[config.mk]
export PLATFORM = ihp-sg13g2
export DESIGN_NAME = quick_spi
export DESIGN_NICKNAME = d
export VERILOG_FILES = /design/src/rtl/quick_spi.sv
export SDC_FILE = /design/constraint.sdc
export NUM_CORES = 1
export LEC_CHECK = 0
export BUFFER_PORTS_ARGS = -buffer_cell sg13g2_buf_2
export CORE_AREA = 17 17 149 119
export CTS_CLUSTER_SIZE = 4
export DETAILED_ROUTE_END_ITERATION = 16
export DIE_AREA = 0 0 166 136
export PLACE_DENSITY = 0.55
export SYNTH_ARGS = -nofsm -noshare
export SYNTH_HDL_FRONTEND = slang
export SYNTH_SLANG_ARGS = --single-unit
[constraint.sdc]
create_clock -name clk -period 1.13 [get_ports clk]
set_input_delay 0.1695 -clock clk [delete_from_list [all_inputs] [get_ports clk]]
set_output_delay 0.1695 -clock clk [all_outputs]
set_load 0.1 [all_outputs]
[src/rtl/quick_spi.sv]
// Half-duplex SPI master: shifts out a write word, then shifts in a read word, MSB first.
// sclk runs at clk/2; every output is registered.
module quick_spi #(
  parameter int unsigned OUTGOING_DATA_WIDTH = 16,
  parameter int unsigned INCOMING_DATA_WIDTH = 8,
  parameter int unsigned NUMBER_OF_SLAVES    = 2,
  parameter int unsigned SLAVE_INDEX         = 0,
  parameter logic        CPOL                = 1'b0
) (
  input  logic                           clk,
  input  logic                           reset_n,
  input  logic                           enable,
  output logic                           busy,
  input  logic [OUTGOING_DATA_WIDTH-1:0] outgoing_data,
  output logic [INCOMING_DATA_WIDTH-1:0] incoming_data,
  output logic                           mosi,
  input  logic                           miso,
  output logic                           sclk,
  output logic [NUMBER_OF_SLAVES-1:0]    ss_n
);

  localparam int unsigned OW = OUTGOING_DATA_WIDTH;
  localparam int unsigned IW = INCOMING_DATA_WIDTH;
  localparam int unsigned NS = NUMBER_OF_SLAVES;
  localparam int unsigned CW = $clog2(((OW > IW) ? OW : IW) + 1);
  localparam logic [NS-1:0] SS_IDLE = {NS{1'b1}};
  localparam logic [NS-1:0] SS_SEL  = ~(NS'(1) << SLAVE_INDEX);

  typedef enum logic [1:0] {IDLE, WRITE, READ} state_t;

  state_t        state, state_nxt;
  logic          phase, phase_nxt;       // 1 once the leading edge of the current bit has happened
  logic [CW-1:0] bit_cnt, bit_cnt_nxt;
  logic [OW-1:0] tx_sr, tx_sr_nxt, tx_shift;
  logic [IW-1:0] rx_sr, rx_sr_nxt;
  logic          busy_nxt, sclk_nxt, mosi_nxt;
  logic [NS-1:0] ss_n_nxt;
  logic [IW-1:0] incoming_data_nxt;

  assign tx_shift = tx_sr << 1;

  // State and registered outputs
  always_ff @(posedge clk or negedge reset_n) begin
    if (!reset_n) begin
      state         <= IDLE;
      phase         <= 1'b0;
      bit_cnt       <= '0;
      tx_sr         <= '0;
      rx_sr         <= '0;
      busy          <= 1'b0;
      sclk          <= CPOL;
      mosi          <= 1'b0;
      ss_n          <= SS_IDLE;
      incoming_data <= '0;
    end else begin
      state         <= state_nxt;
      phase         <= phase_nxt;
      bit_cnt       <= bit_cnt_nxt;
      tx_sr         <= tx_sr_nxt;
      rx_sr         <= rx_sr_nxt;
      busy          <= busy_nxt;
      sclk          <= sclk_nxt;
      mosi          <= mosi_nxt;
      ss_n          <= ss_n_nxt;
      incoming_data <= incoming_data_nxt;
    end
  end

  // Next-state and next-output logic
  always_comb begin
    state_nxt         = state;
    phase_nxt         = phase;
    bit_cnt_nxt       = bit_cnt;
    tx_sr_nxt         = tx_sr;
    rx_sr_nxt         = rx_sr;
    busy_nxt          = busy;
    sclk_nxt          = sclk;
    mosi_nxt          = mosi;
    ss_n_nxt          = ss_n;
    incoming_data_nxt = incoming_data;

    unique case (state)
      IDLE: begin
        if (enable) begin
          state_nxt   = WRITE;
          phase_nxt   = 1'b0;
          bit_cnt_nxt = '0;
          tx_sr_nxt   = outgoing_data;
          mosi_nxt    = outgoing_data[OW-1];
          busy_nxt    = 1'b1;
          ss_n_nxt    = SS_SEL;
        end
      end

      WRITE: begin
        if (!phase) begin
          sclk_nxt  = ~CPOL;
          phase_nxt = 1'b1;
        end else begin
          sclk_nxt  = CPOL;
          phase_nxt = 1'b0;
          if (bit_cnt == CW'(OW - 1)) begin
            state_nxt   = READ;
            mosi_nxt    = 1'b0;
            bit_cnt_nxt = '0;
          end else begin
            tx_sr_nxt   = tx_shift;
            mosi_nxt    = tx_shift[OW-1];
            bit_cnt_nxt = bit_cnt + CW'(1);
          end
        end
      end

      READ: begin
        // The leading slot after the last read bit is the completion edge
        if (!phase) begin
          if (bit_cnt == CW'(IW)) begin
            state_nxt         = IDLE;
            busy_nxt          = 1'b0;
            ss_n_nxt          = SS_IDLE;
            incoming_data_nxt = rx_sr;
          end else begin
            sclk_nxt  = ~CPOL;
            phase_nxt = 1'b1;
            rx_sr_nxt = (rx_sr << 1) | IW'(miso);
          end
        end else begin
          sclk_nxt    = CPOL;
          phase_nxt   = 1'b0;
          bit_cnt_nxt = bit_cnt + CW'(1);
        end
      end

      default: state_nxt = IDLE;
    endcase
  end

endmodule

==> results.md, run 1 <==
- Status: completed
- RSZ-0062 raised after global routing: false
- Initial antenna violation count: 0
- Finished Cell Area: 0.00431 mm2
- Post-Syn Instances: 177
- Die Ht: 136 um
- PortBufs: 31
- Filler Cell Count: 832
- Full die area: 0.0226 mm2
- Post-synth top area cell: dfrbpq_1
- Final WS setup: 0.112 ns
- Mean Syn Cell Area: 21.5 um2
- Reg clk slew, reported paths: 0.04 ns
- Critical Path RT: 1.24 ns
- Synthesized Nets: 197
- Clock tree buffer depth: 2
- Critical Path Sink Type: flop
- Wire length per cell: 26.7 um
- H-tree depth: 3
- Post-CTS setup buffer count: 0
- CTS tree: built
- Crit Path Max Fanout: 8
- Post-synth cell types: 29
- Initial core utilization: 29.4%
- Fmax: 982 MHz
- Drt total wl: 6270 um
- Switch Pwr: 0.00147 W
- Worst Setup Slack post-DPL: 0.129 ns
- Pint: 0.00401 W
- Synth warn: 1
- Layout area overhead: 13.3%
- Arrival @ worst endpoint: 1.13 ns
- Busiest grt layer: Metal2
- Worst Clk Skew: 0.00668 ns
- Core box area: 0.0129 mm2
- Drt pass-1 iters: 4
- Final period util: 90.1%
- I/O pin total: 33
- Yosys top cell area share: 55.3%
- Worst hold path type: input port to flop
- Register share of total power: 52.2%
- Layout Nets: 252
- CP Launch Type: flop
- Most common library cells after synthesis: mux2_1 (47), dfrbpq_1 (43), a21oi_1 (9), o21ai_1 (9), nor2_1 (8)
- Max-cap violations: 0
- Biggest cell delay along the critical path: 0.24 ns
- Post-DP Area: 0.00416 mm2
- Mapped Area: 0.00381 mm2
- Slowest-stage cell, CP: dfrbpq_1
- First-pass GRT wire length: 9940 um
- DR vias: 1389
- Die Span X: 166 um
- Tap cell count: 0
- Hpwl dp: 4700 um
- Cts hold-fix bufs: 0
- Power share of the combinational group: 35.7%
- Post-CTS sizing: 0
- Register bit total from synthesis: 43
- Total power divided by cell area: 1270 mW/mm2
- Sink Count: 43
- GR Util Metal2: 8.97%
- Slew of the pin with the lowest slew margin: 0.237 ns
- Crit path max-delay family: multiplexers
- Post-synthesis sequential area ratio: 55.3%
- Top FF cell, synth: dfrbpq_1
- Clk Latency, worst-skew pair: 0.23 ns
- Layout cell share with drive strength beyond 1: 22.6%
- Tot GR Track Use: 4.05%
- Top area cells in the synthesized netlist: dfrbpq_1 (55%), mux2_1 (22%), a21oi_1 (2.1%)
- Total power: 0.00547 W
- Vias per Instance: 5.91
- Max-slew headroom: 90.5%
- Ant diodes: 0
- CP Class: flop to flop
- GP Congestion: 0.475
- Most frequent cell after synthesis: mux2_1
- Setup violators final: 0
- Rows: 26
- Metal3 GRT Util: 7.42%
- Switching Fraction: 26.8%
- Root Buffer: buf_4
- Setup TNS: 0 ns
- Most used cell, CP: mux2_1
- Max-fanout violation count: 0
- Final Hold Fails: 0
- Largest net degree at the start of global routing: 9
- WP buf/inv: 1
- Final period demand of the worst path: 1.02 ns
- Worst vdd ir: 0.0130 V
- TritonCTS Buffers: 9
- Leakage power: 561 nW
- Vias in the first global route: 1599
- Clock Power Share: 12.0%
- DR iter-0 viols: 94
- Drc violations: 0
- Metal4 GRT Util: 0%
- Max Slew Vio Count: 0
- Hold slack: 0.133 ns
- Grt total ovfl: 0
- Routed Antenna Nets: 0
- Worst-path cell chain: nand2b_1, buf_2, mux2_1, mux2_1
==> area by class of cell <==
class | count | area, um2 | share of cell area (%)
clock inverter | 5 | 27.2 | 0.631
sequential | 43 | 2110 | 48.8
tie | 1 | 7.26 | 0.168
clock buffer | 9 | 131 | 3.03
inverter | 5 | 27.2 | 0.631
timing repair buffer | 55 | 494 | 11.4
multi-input combinational | 117 | 1520 | 35.3
==> sequential cells by signal, summed over array words and instances (netlist names) <==
signal,count
incoming_data,8
ss_n,1
rx_sr,8
sclk,1
state,2
tx_sr,15
mosi,1
bit_cnt,5
busy,1
phase,1
==> cells in the final DEF (no fill, tap or decap), types with 2 or more instances in the layout <==
cell type  netlist  routed
mux2_1          47      47
dfrbpq_1        43      43
buf_2            4      35
buf_1            3      17
buf_4            1      11
inv_1            5      10
a21oi_1          9       9
o21ai_1          9       9
nor2_1           8       8
nand2b_1         7       7
nand2_1          7       7
and2_1           7       7
nand3_1          3       3
a221oi_1         3       3
nor2b_1          3       3
nor3_2           2       2
nor3_1           2       2
==> through the flow <==
stage / cells / utilization [%]
2_1_floorplan: 177 / -
3_3_place_gp: 221 / 32.2
3_5_place_dp: 221 / 32.2
4_1_cts: 235 / 33.4
5_1_grt: 235 / 33.4
6_report: 235 / 33.4
==> worst paths after layout <==
| check | end | cells past startpoint | slack, ns | start |
|---|---|---|---|---|
| max | tx_sr[12] | 4 | 0.11 | state[1] |
| min | rx_sr[0] | 2 | 0.13 | miso |
| max reg2reg | tx_sr[12] | 4 | 0.11 | state[1] |
| min reg2reg | ss_n[0] | 2 | 0.29 | ss_n[0] |
| max in group asynchronous | incoming_data[2] | 2 | 0.63 | reset_n |
| min in group asynchronous | sclk | 1 | 0.19 | reset_n |
==> power by group through the flow <==
stage | sequential (W) | combinational, W | clock [W]
floorplan | 0.00297 | 0.00163 | 0
global placement | 0.00289 | 0.00193 | 0
global route | 0.00291 | 0.00213 | 0.000733
finish | 0.00286 | 0.00196 | 0.000657
detailed placement | 0.00288 | 0.00196 | 0
CTS | 0.00286 | 0.00197 | 0.000674
==> cell families after synthesis <==
logic type             after synthesis  synth area share [%]
buffers and inverters               16                  4.48
and+or+nand+nor                     47                  11.4
muxes                               47                  22.4
AOI/OAI and AO/OA                   23                  6.15
other                                1                 0.191
DFF                                 43                  55.3
==> per-layer routing <==
metal   part of all wire, %  vias to the layer above  routed length, um
Metal1                    -                      762                  -
Metal2                   48                      616               3020
Metal3                   51                       11               3220
Metal4                 0.48                        0                 30
Metal5                    0                        -                  0
No activity file was read; power rests on OpenSTA's default activity.
==> run 2: changes to the inputs <==
==> constraint.sdc (replaced) <==
create_clock -name clk -period 1.2 [get_ports clk]
set_input_delay 0.18 -clock clk [delete_from_list [all_inputs] [get_ports clk]]
set_output_delay 0.18 -clock clk [all_outputs]
set_load 0.1 [all_outputs]
==> results.md, run 2 (same netlist as run 1, synthesis figures left out) <==
- DR iter-0 viols: 115 (+22%)
- Layout cell share with drive strength beyond 1: 23.4% (+0.82 points)
- Max Slew Vio Count: 0 (unchanged)
- Fmax: 906 MHz (-7.7%)
- Worst vdd ir: 0.00484 V (-63%)
- Grt total ovfl: 0 (unchanged)
- Core box area: 0.0129 mm2 (unchanged)
- Sink Count: 43 (unchanged)
- Critical Path RT: 1.32 ns (+0.08 ns)
- Root Buffer: buf_4
- Leakage power: 555 nW (-1.1%)
- Most frequent cells in the layout: mux2_1 (47), dfrbpq_1 (43), buf_2 (34)
- Ant diodes: 0 (unchanged)
- Max-slew headroom: 87.3% (-3.2 points)
- Total power divided by cell area: 1200 mW/mm2 (-5.4%)
- Full die area: 0.0226 mm2 (unchanged)
- Final period demand of the worst path: 1.10 ns (+0.0853 ns)
- Vias per Instance: 6.02 (+1.9%)
- Worst Clk Skew: 0.00371 ns (-0.00297 ns)
- Post-CTS sizing: 0 (unchanged)
- CP Launch Type: flop
- RSZ-0062 raised after global routing: false
- Crit Path Max Fanout: 8 (unchanged)
- Slew of the pin with the lowest slew margin: 0.318 ns (+0.0806 ns)
- Layout Nets: 248 (-1.6%)
- Post-CTS setup buffer count: 0 (unchanged)
- Die Span X: 166 um (unchanged)
- Largest net degree at the start of global routing: 9 (unchanged)
- First-pass GRT wire length: 10500 um (+5.2%)
- CP Class: flop to flop
- Hpwl dp: 4830 um (+2.8%)
- I/O pin total: 33 (unchanged)
- Status: completed
- Clk Latency, worst-skew pair: 0.23 ns (about the same)
- Max-cap violations: 0 (unchanged)
- Cts hold-fix bufs: 0 (unchanged)
- Drt total wl: 6450 um (+2.9%)
- Routed Antenna Nets: 0 (unchanged)
- Worst hold path type: input port to flop
- Top flop regs: tx_sr x15, incoming_data x8, rx_sr x8
- Commonest non-fill, non-tap cell in the layout: mux2_1
- Rows: 26 (unchanged)
- Wire length per cell: 27.9 um (+4.7%)
- CTS tree: built
- Die Ht: 136 um (unchanged)
- GP Congestion: 0.476 (+0.38%)
- Critical Path Sink Type: flop
- Initial antenna violation count: 0 (unchanged)
- Clock tree buffer depth: 2 (unchanged)
- Vias in the first global route: 1648 (+3.1%)
- Arrival @ worst endpoint: 1.22 ns (+0.09 ns)
- Most flop-heavy register: tx_sr
- Tap cell count: 0 (unchanged)
- Final period util: 92.0% (+1.8 points)
- TritonCTS Buffers: 9 (unchanged)
- Setup TNS: 0 ns (unchanged)
- Placed cell count: 217 (-1.8%)
- Max-fanout violation count: 0 (unchanged)
- Final WS setup: 0.0963 ns (-0.0153 ns)
- Reg clk slew, reported paths: 0.05 ns (about the same)
- DR vias: 1391 (+0.14%)
- Final Hold Fails: 0 (unchanged)
- Initial core utilization: 29.4% (unchanged)
- Max FFs per register: 15 (unchanged)
- PortBufs: 31 (unchanged)
- Setup violators final: 0 (unchanged)
- Drt pass-1 iters: 4 (unchanged)
- Worst Setup Slack post-DPL: 0.0918 ns (-0.0368 ns)
- Drc violations: 0 (unchanged)
- Tot GR Track Use: 4.26% (+0.21 points)
- H-tree depth: 3 (unchanged)
- Layout area overhead: 13.2%
- Non-filler instance count after layout: 231 (-1.7%)
-- run 2: changes by cell type in the layout (fill, tap and decap cells not counted), sizes merged --
cell	before	now
buf	64	60
-- run 2: per-layer routing --
metal   track usage (%)  wire length, um  up-vias
Metal5                0                0        -
Metal4                0               32        0
Metal3             7.74             3360        9
Metal2             9.52             3050      622
Metal1                -                -      760
-- run 2: layout make-up --
| class | count | area (um2) |
|---|---|---|
| Tie cell | 1 | 7.26 |
| Fill cell | 863 | 8620 |
| Sequential cell | 43 | 2110 |
| Inverter | 5 | 27.2 |
| Multi-Input combinational cell | 117 | 1520 |
| Clock buffer | 9 | 131 |
| Clock inverter | 5 | 27.2 |
| Timing Repair Buffer | 51 | 486 |
-- run 2: final timing paths --
kind,end,from,cells after the start,slack [ns]
setup / recovery,tx_sr[4],state[0],5,0.1
hold / removal,rx_sr[0],miso,2,0.14
setup reg to reg,tx_sr[4],state[0],5,0.1
hold reg to reg,busy,busy,2,0.29
max in group asynchronous,incoming_data[0],reset_n,2,0.67
min in group asynchronous,bit_cnt[3],reset_n,1,0.23
-- run 2: metrics by stage --
step                cell area (um2)  util (%)  total power, W  hold slack (ns)
floorplan                      3810         -         0.00433            0.262
global placement               4150      32.1         0.00457            0.273
detailed placement             4150      32.1         0.00459            0.275
CTS                            4310      33.3         0.00522            0.127
global route                   4310      33.3         0.00549            0.109
finish                         4310      33.3         0.00517            0.138
-- run 2: report_power, final --
part           internal, W  total, W  switching [W]
clock             0.000288  0.000620       0.000331
sequential         0.00251   0.00270       0.000186
combinational      0.00100   0.00185       0.000850
total              0.00380   0.00517        0.00137
-- run 2: worst max-delay path: stages, from the launching register on --
cell,delay [ns]
dfrbpq_1,0.23
nand2b_1,0.12
a21oi_2,0.09
and2_1,0.19
buf_4,0.18
mux2_1,0.17
==> run 3: changes to the inputs <==
--- a/config.mk
+++ b/config.mk
@@ -5,11 +5,12 @@
 export SDC_FILE = /design/constraint.sdc
 export NUM_CORES = 1
 export LEC_CHECK = 0
+export ABC_AREA = 1
 export BUFFER_PORTS_ARGS = -buffer_cell sg13g2_buf_2
-export CORE_AREA = 17 17 149 119
+export CORE_AREA = 17 17 150 120
 export CTS_CLUSTER_SIZE = 4
 export DETAILED_ROUTE_END_ITERATION = 16
-export DIE_AREA = 0 0 166 136
+export DIE_AREA = 0 0 167 137
 export PLACE_DENSITY = 0.55
 export SYNTH_ARGS = -nofsm -noshare
 export SYNTH_HDL_FRONTEND = slang
==> results.md, run 3 <==
- Status: completed
- CP Class: flop to flop
- Mapped Area: 0.00392 mm2 (+3.0%)
- Worst reg2reg path depth: 7 (+2)
- Post-synthesis sequential area ratio: 53.8% (-1.6 points)
- I/O pin total: 33 (unchanged)
- Mean Syn Cell Area: 15.1 um2 (-30%)
- H-tree depth: 3 (unchanged)
- Clk Latency, worst-skew pair: 0.23 ns (about the same)
- Final Util: 34.5% (+1.1 points)
- Commonest non-fill, non-tap cell in the layout: nand2_1
- Setup TNS: 0 ns (unchanged)
- Total power divided by cell area: 1250 mW/mm2 (+4.4%)
- CTS tree: built
- Max-slew headroom: 91.0% (+3.7 points)
- Yosys top cell area share: 53.8% (-1.6 points)
- Most frequent cells in the layout: nand2_1 (52), dfrbpq_1 (42), inv_1 (39)
- Clock tree buffer depth: 2 (unchanged)
- Drt total wl: 6480 um (+0.39%)
- Worst Hold End: rx_sr[0]
- Top FF cell, synth: dfrbpq_1
- PortBufs: 31 (unchanged)
- DR iter-0 viols: 66 (-43%)
- Routed Antenna Nets: 0 (unchanged)
- First-pass GRT wire length: 10500 um (+0.83%)
- Rows: 26 (unchanged)
- Largest net degree at the start of global routing: 9 (unchanged)
- Final Hold Fails: 0 (unchanged)
- Top flop regs: tx_sr x15, incoming_data x8, rx_sr x8
- Worst R2R Start: state[1]
- Post-Syn Instances: 259 (+46%)
- Max-fanout violation count: 0 (unchanged)
- Layout area overhead: 14.5%
- Setup violators final: 0 (unchanged)
- Wire length per cell: 20.2 um (-28%)
- Hold depth: 3 (+1)
- Fmax: 936 MHz (+3.3%)
- GP Congestion: 0.481 (+0.97%)
- Register bit total from synthesis: 43 (unchanged)
- Root Buffer: buf_4
- Max FFs per register: 15 (unchanged)
- Final period demand of the worst path: 1.07 ns (-0.0358 ns)
- Max Slew Vio Count: 0 (unchanged)
- Drc violations: 0 (unchanged)
- Most common library cells after synthesis: nand2_1 (53), dfrbpq_1 (43), inv_1 (34)
- Critical Path RT: 1.30 ns (-0.02 ns)
- Crit Path Max Fanout: 8 (unchanged)
- Layout cell share with drive strength beyond 1: 27.5% (+4.1 points)
- Core box area: 0.0130 mm2 (+0.73%)
- Most flop-heavy register: tx_sr
- Layout Nets: 337 (+36%)
- Synth warn: 1 (unchanged)
- Critical Path Sink Type: flop
- RSZ-0062 raised after global routing: false
- Die Span X: 167 um (+0.60%)
- Synthesized Nets: 279 (+42%)
- Slew of the pin with the lowest slew margin: 0.226 ns (-0.0917 ns)
- Most frequent cell after synthesis: nand2_1
- Arrival @ worst endpoint: 1.17 ns (-0.05 ns)
- Worst Clk Skew: 0.00922 ns (+0.00551 ns)
- Hold slack: 0.128 ns (-0.0108 ns)
- Max-cap violations: 0 (unchanged)
- Drt pass-1 iters: 4 (unchanged)
- Post-synth cell types: 22 (-24%)
- Top area cells in the synthesized netlist: dfrbpq_1 (54%), nand2_1 (9.8%), nand2_2 (7.8%)
- Reg2reg setup slack: 0.13 ns (+0.04 ns)
- Tot GR Track Use: 4.06% (-0.20 points)
- Die Ht: 137 um (+0.74%)
- Sink Count: 43 (unchanged)
- Worst-path cell chain: nand2_2, nor2_2, nor2b_1, buf_8, buf_2, nor2_1, a21oi_1
- Post-synth top area cell: dfrbpq_1
- Grt total ovfl: 0 (unchanged)
- Tap cell count: 0 (unchanged)
- Slowest-stage cell, CP: dfrbpq_1
- Leakage power: 546 nW (-1.7%)
- Hold path startpoint: miso
- DR vias: 1702 (+22%)
- Final WS setup: 0.132 ns (+0.0358 ns)
- Hpwl dp: 5110 um (+5.9%)
- CP Launch Type: flop
- Final period util: 89.0% (-3.0 points)
- Reg clk slew, reported paths: 0.04 ns (about the same)
- Ant diodes: 0 (unchanged)
- Initial antenna violation count: 0 (unchanged)
- Full die area: 0.0229 mm2 (+1.3%)
- Worst Setup Slack post-DPL: 0.0705 ns (-0.0213 ns)
- Worst vdd ir: 0.0183 V (+280%)
- Initial core utilization: 30.1% (+0.65 points)
- TritonCTS Buffers: 9 (unchanged)
- Worst R2R End: incoming_data[6]
- Vias per Instance: 5.32 (-12%)
- Biggest cell delay along the critical path: 0.26 ns (+0.03 ns)
- Worst hold path type: input port to flop
- Vias in the first global route: 1826 (+11%)
[run 3: cell count changes after synthesis, sizes merged, moves of 3 or more]
cell,change
a21oi,+4
and2,-6
nor2,+9
nor3,-3
nand3,+16
nand2,+73
mux2,-47
nand2b,-7
o21ai,+19
inv,+32
a221oi,-3
[run 3: where the power goes]
| group | internal, W | total [W] | switching (W) |
|---|---|---|---|
| combinational | 0.000666 | 0.00204 | 0.00137 |
| sequential | 0.00274 | 0.00297 | 0.000233 |
| clock | 0.000288 | 0.000607 | 0.000319 |
| total | 0.00369 | 0.00562 | 0.00193 |
[run 3: metrics by stage]
stage	area, um2	total power [W]	cells
after detailed placement	4320	0.00505	305
after global routing	4490	0.00598	320
final	4490	0.00562	320
after floorplan	3920	0.00456	259
after global placement	4320	0.00504	305
after CTS	4470	0.00567	319
[run 3: how the worst max path moves through the flow]
| stage | start | to | slack, ns | cells past startpoint |
|---|---|---|---|---|
| 2_1_floorplan | state[0] | tx_sr[0] | 0.27 | 8 |
| 3_3_place_gp | state[0] | incoming_data[4] | 0.14 | 8 |
| 3_5_place_dp | state[0] | incoming_data[7] | 0.07 | 8 |
| 4_1_cts | state[0] | incoming_data[6] | 0.07 | 8 |
| 5_1_grt | bit_cnt[3] | incoming_data[6] | 0.01 | 8 |
| 6_report | state[1] | incoming_data[6] | 0.13 | 7 |
[run 3: worst max-delay path, delay by kind of cell (launching register included)]
family	cells	cell delay, ns
buf+inv	2	0.22
simple gates	4	0.39
compound gates	1	0.07
flops	1	0.26
[run 3: per-layer routing]
metal   vias up  GRT usage [%]  wire (um)
Metal2      718           9.01       3220
Metal3       21           7.37       3100
Metal1      963              -          -
Metal4        0              0        157
Metal5        -              0          0
[run 3: area by class of cell]
type | count | area [um2]
fillers | 895 | 8530
flip-flops and latches | 43 | 2110
multi-input cells | 168 | 1470
repair buffers | 57 | 532
inverters | 37 | 210
clock buffers | 9 | 131
clock inverters | 5 | 27.2
tie cells | 1 | 7.26
[run 3: logic make-up (layout without fill, tap and decap cells)]
logic type             Yosys count  count (layout)  share of synthesized area [%]
AOI/OAI and AO/OA               42              42                           9.72
buffers and inverters           47             108                           8.61
DFF                             43              43                           53.8
other                            1               1                          0.185
and+or+nand+nor                126             126                           27.7
[run 3: what timing repair did]
item	in CTS	in global routing
setup buffers	0	1
resized for setup	0	2
hold buffers	0	0
setup endpoints to repair	0	4
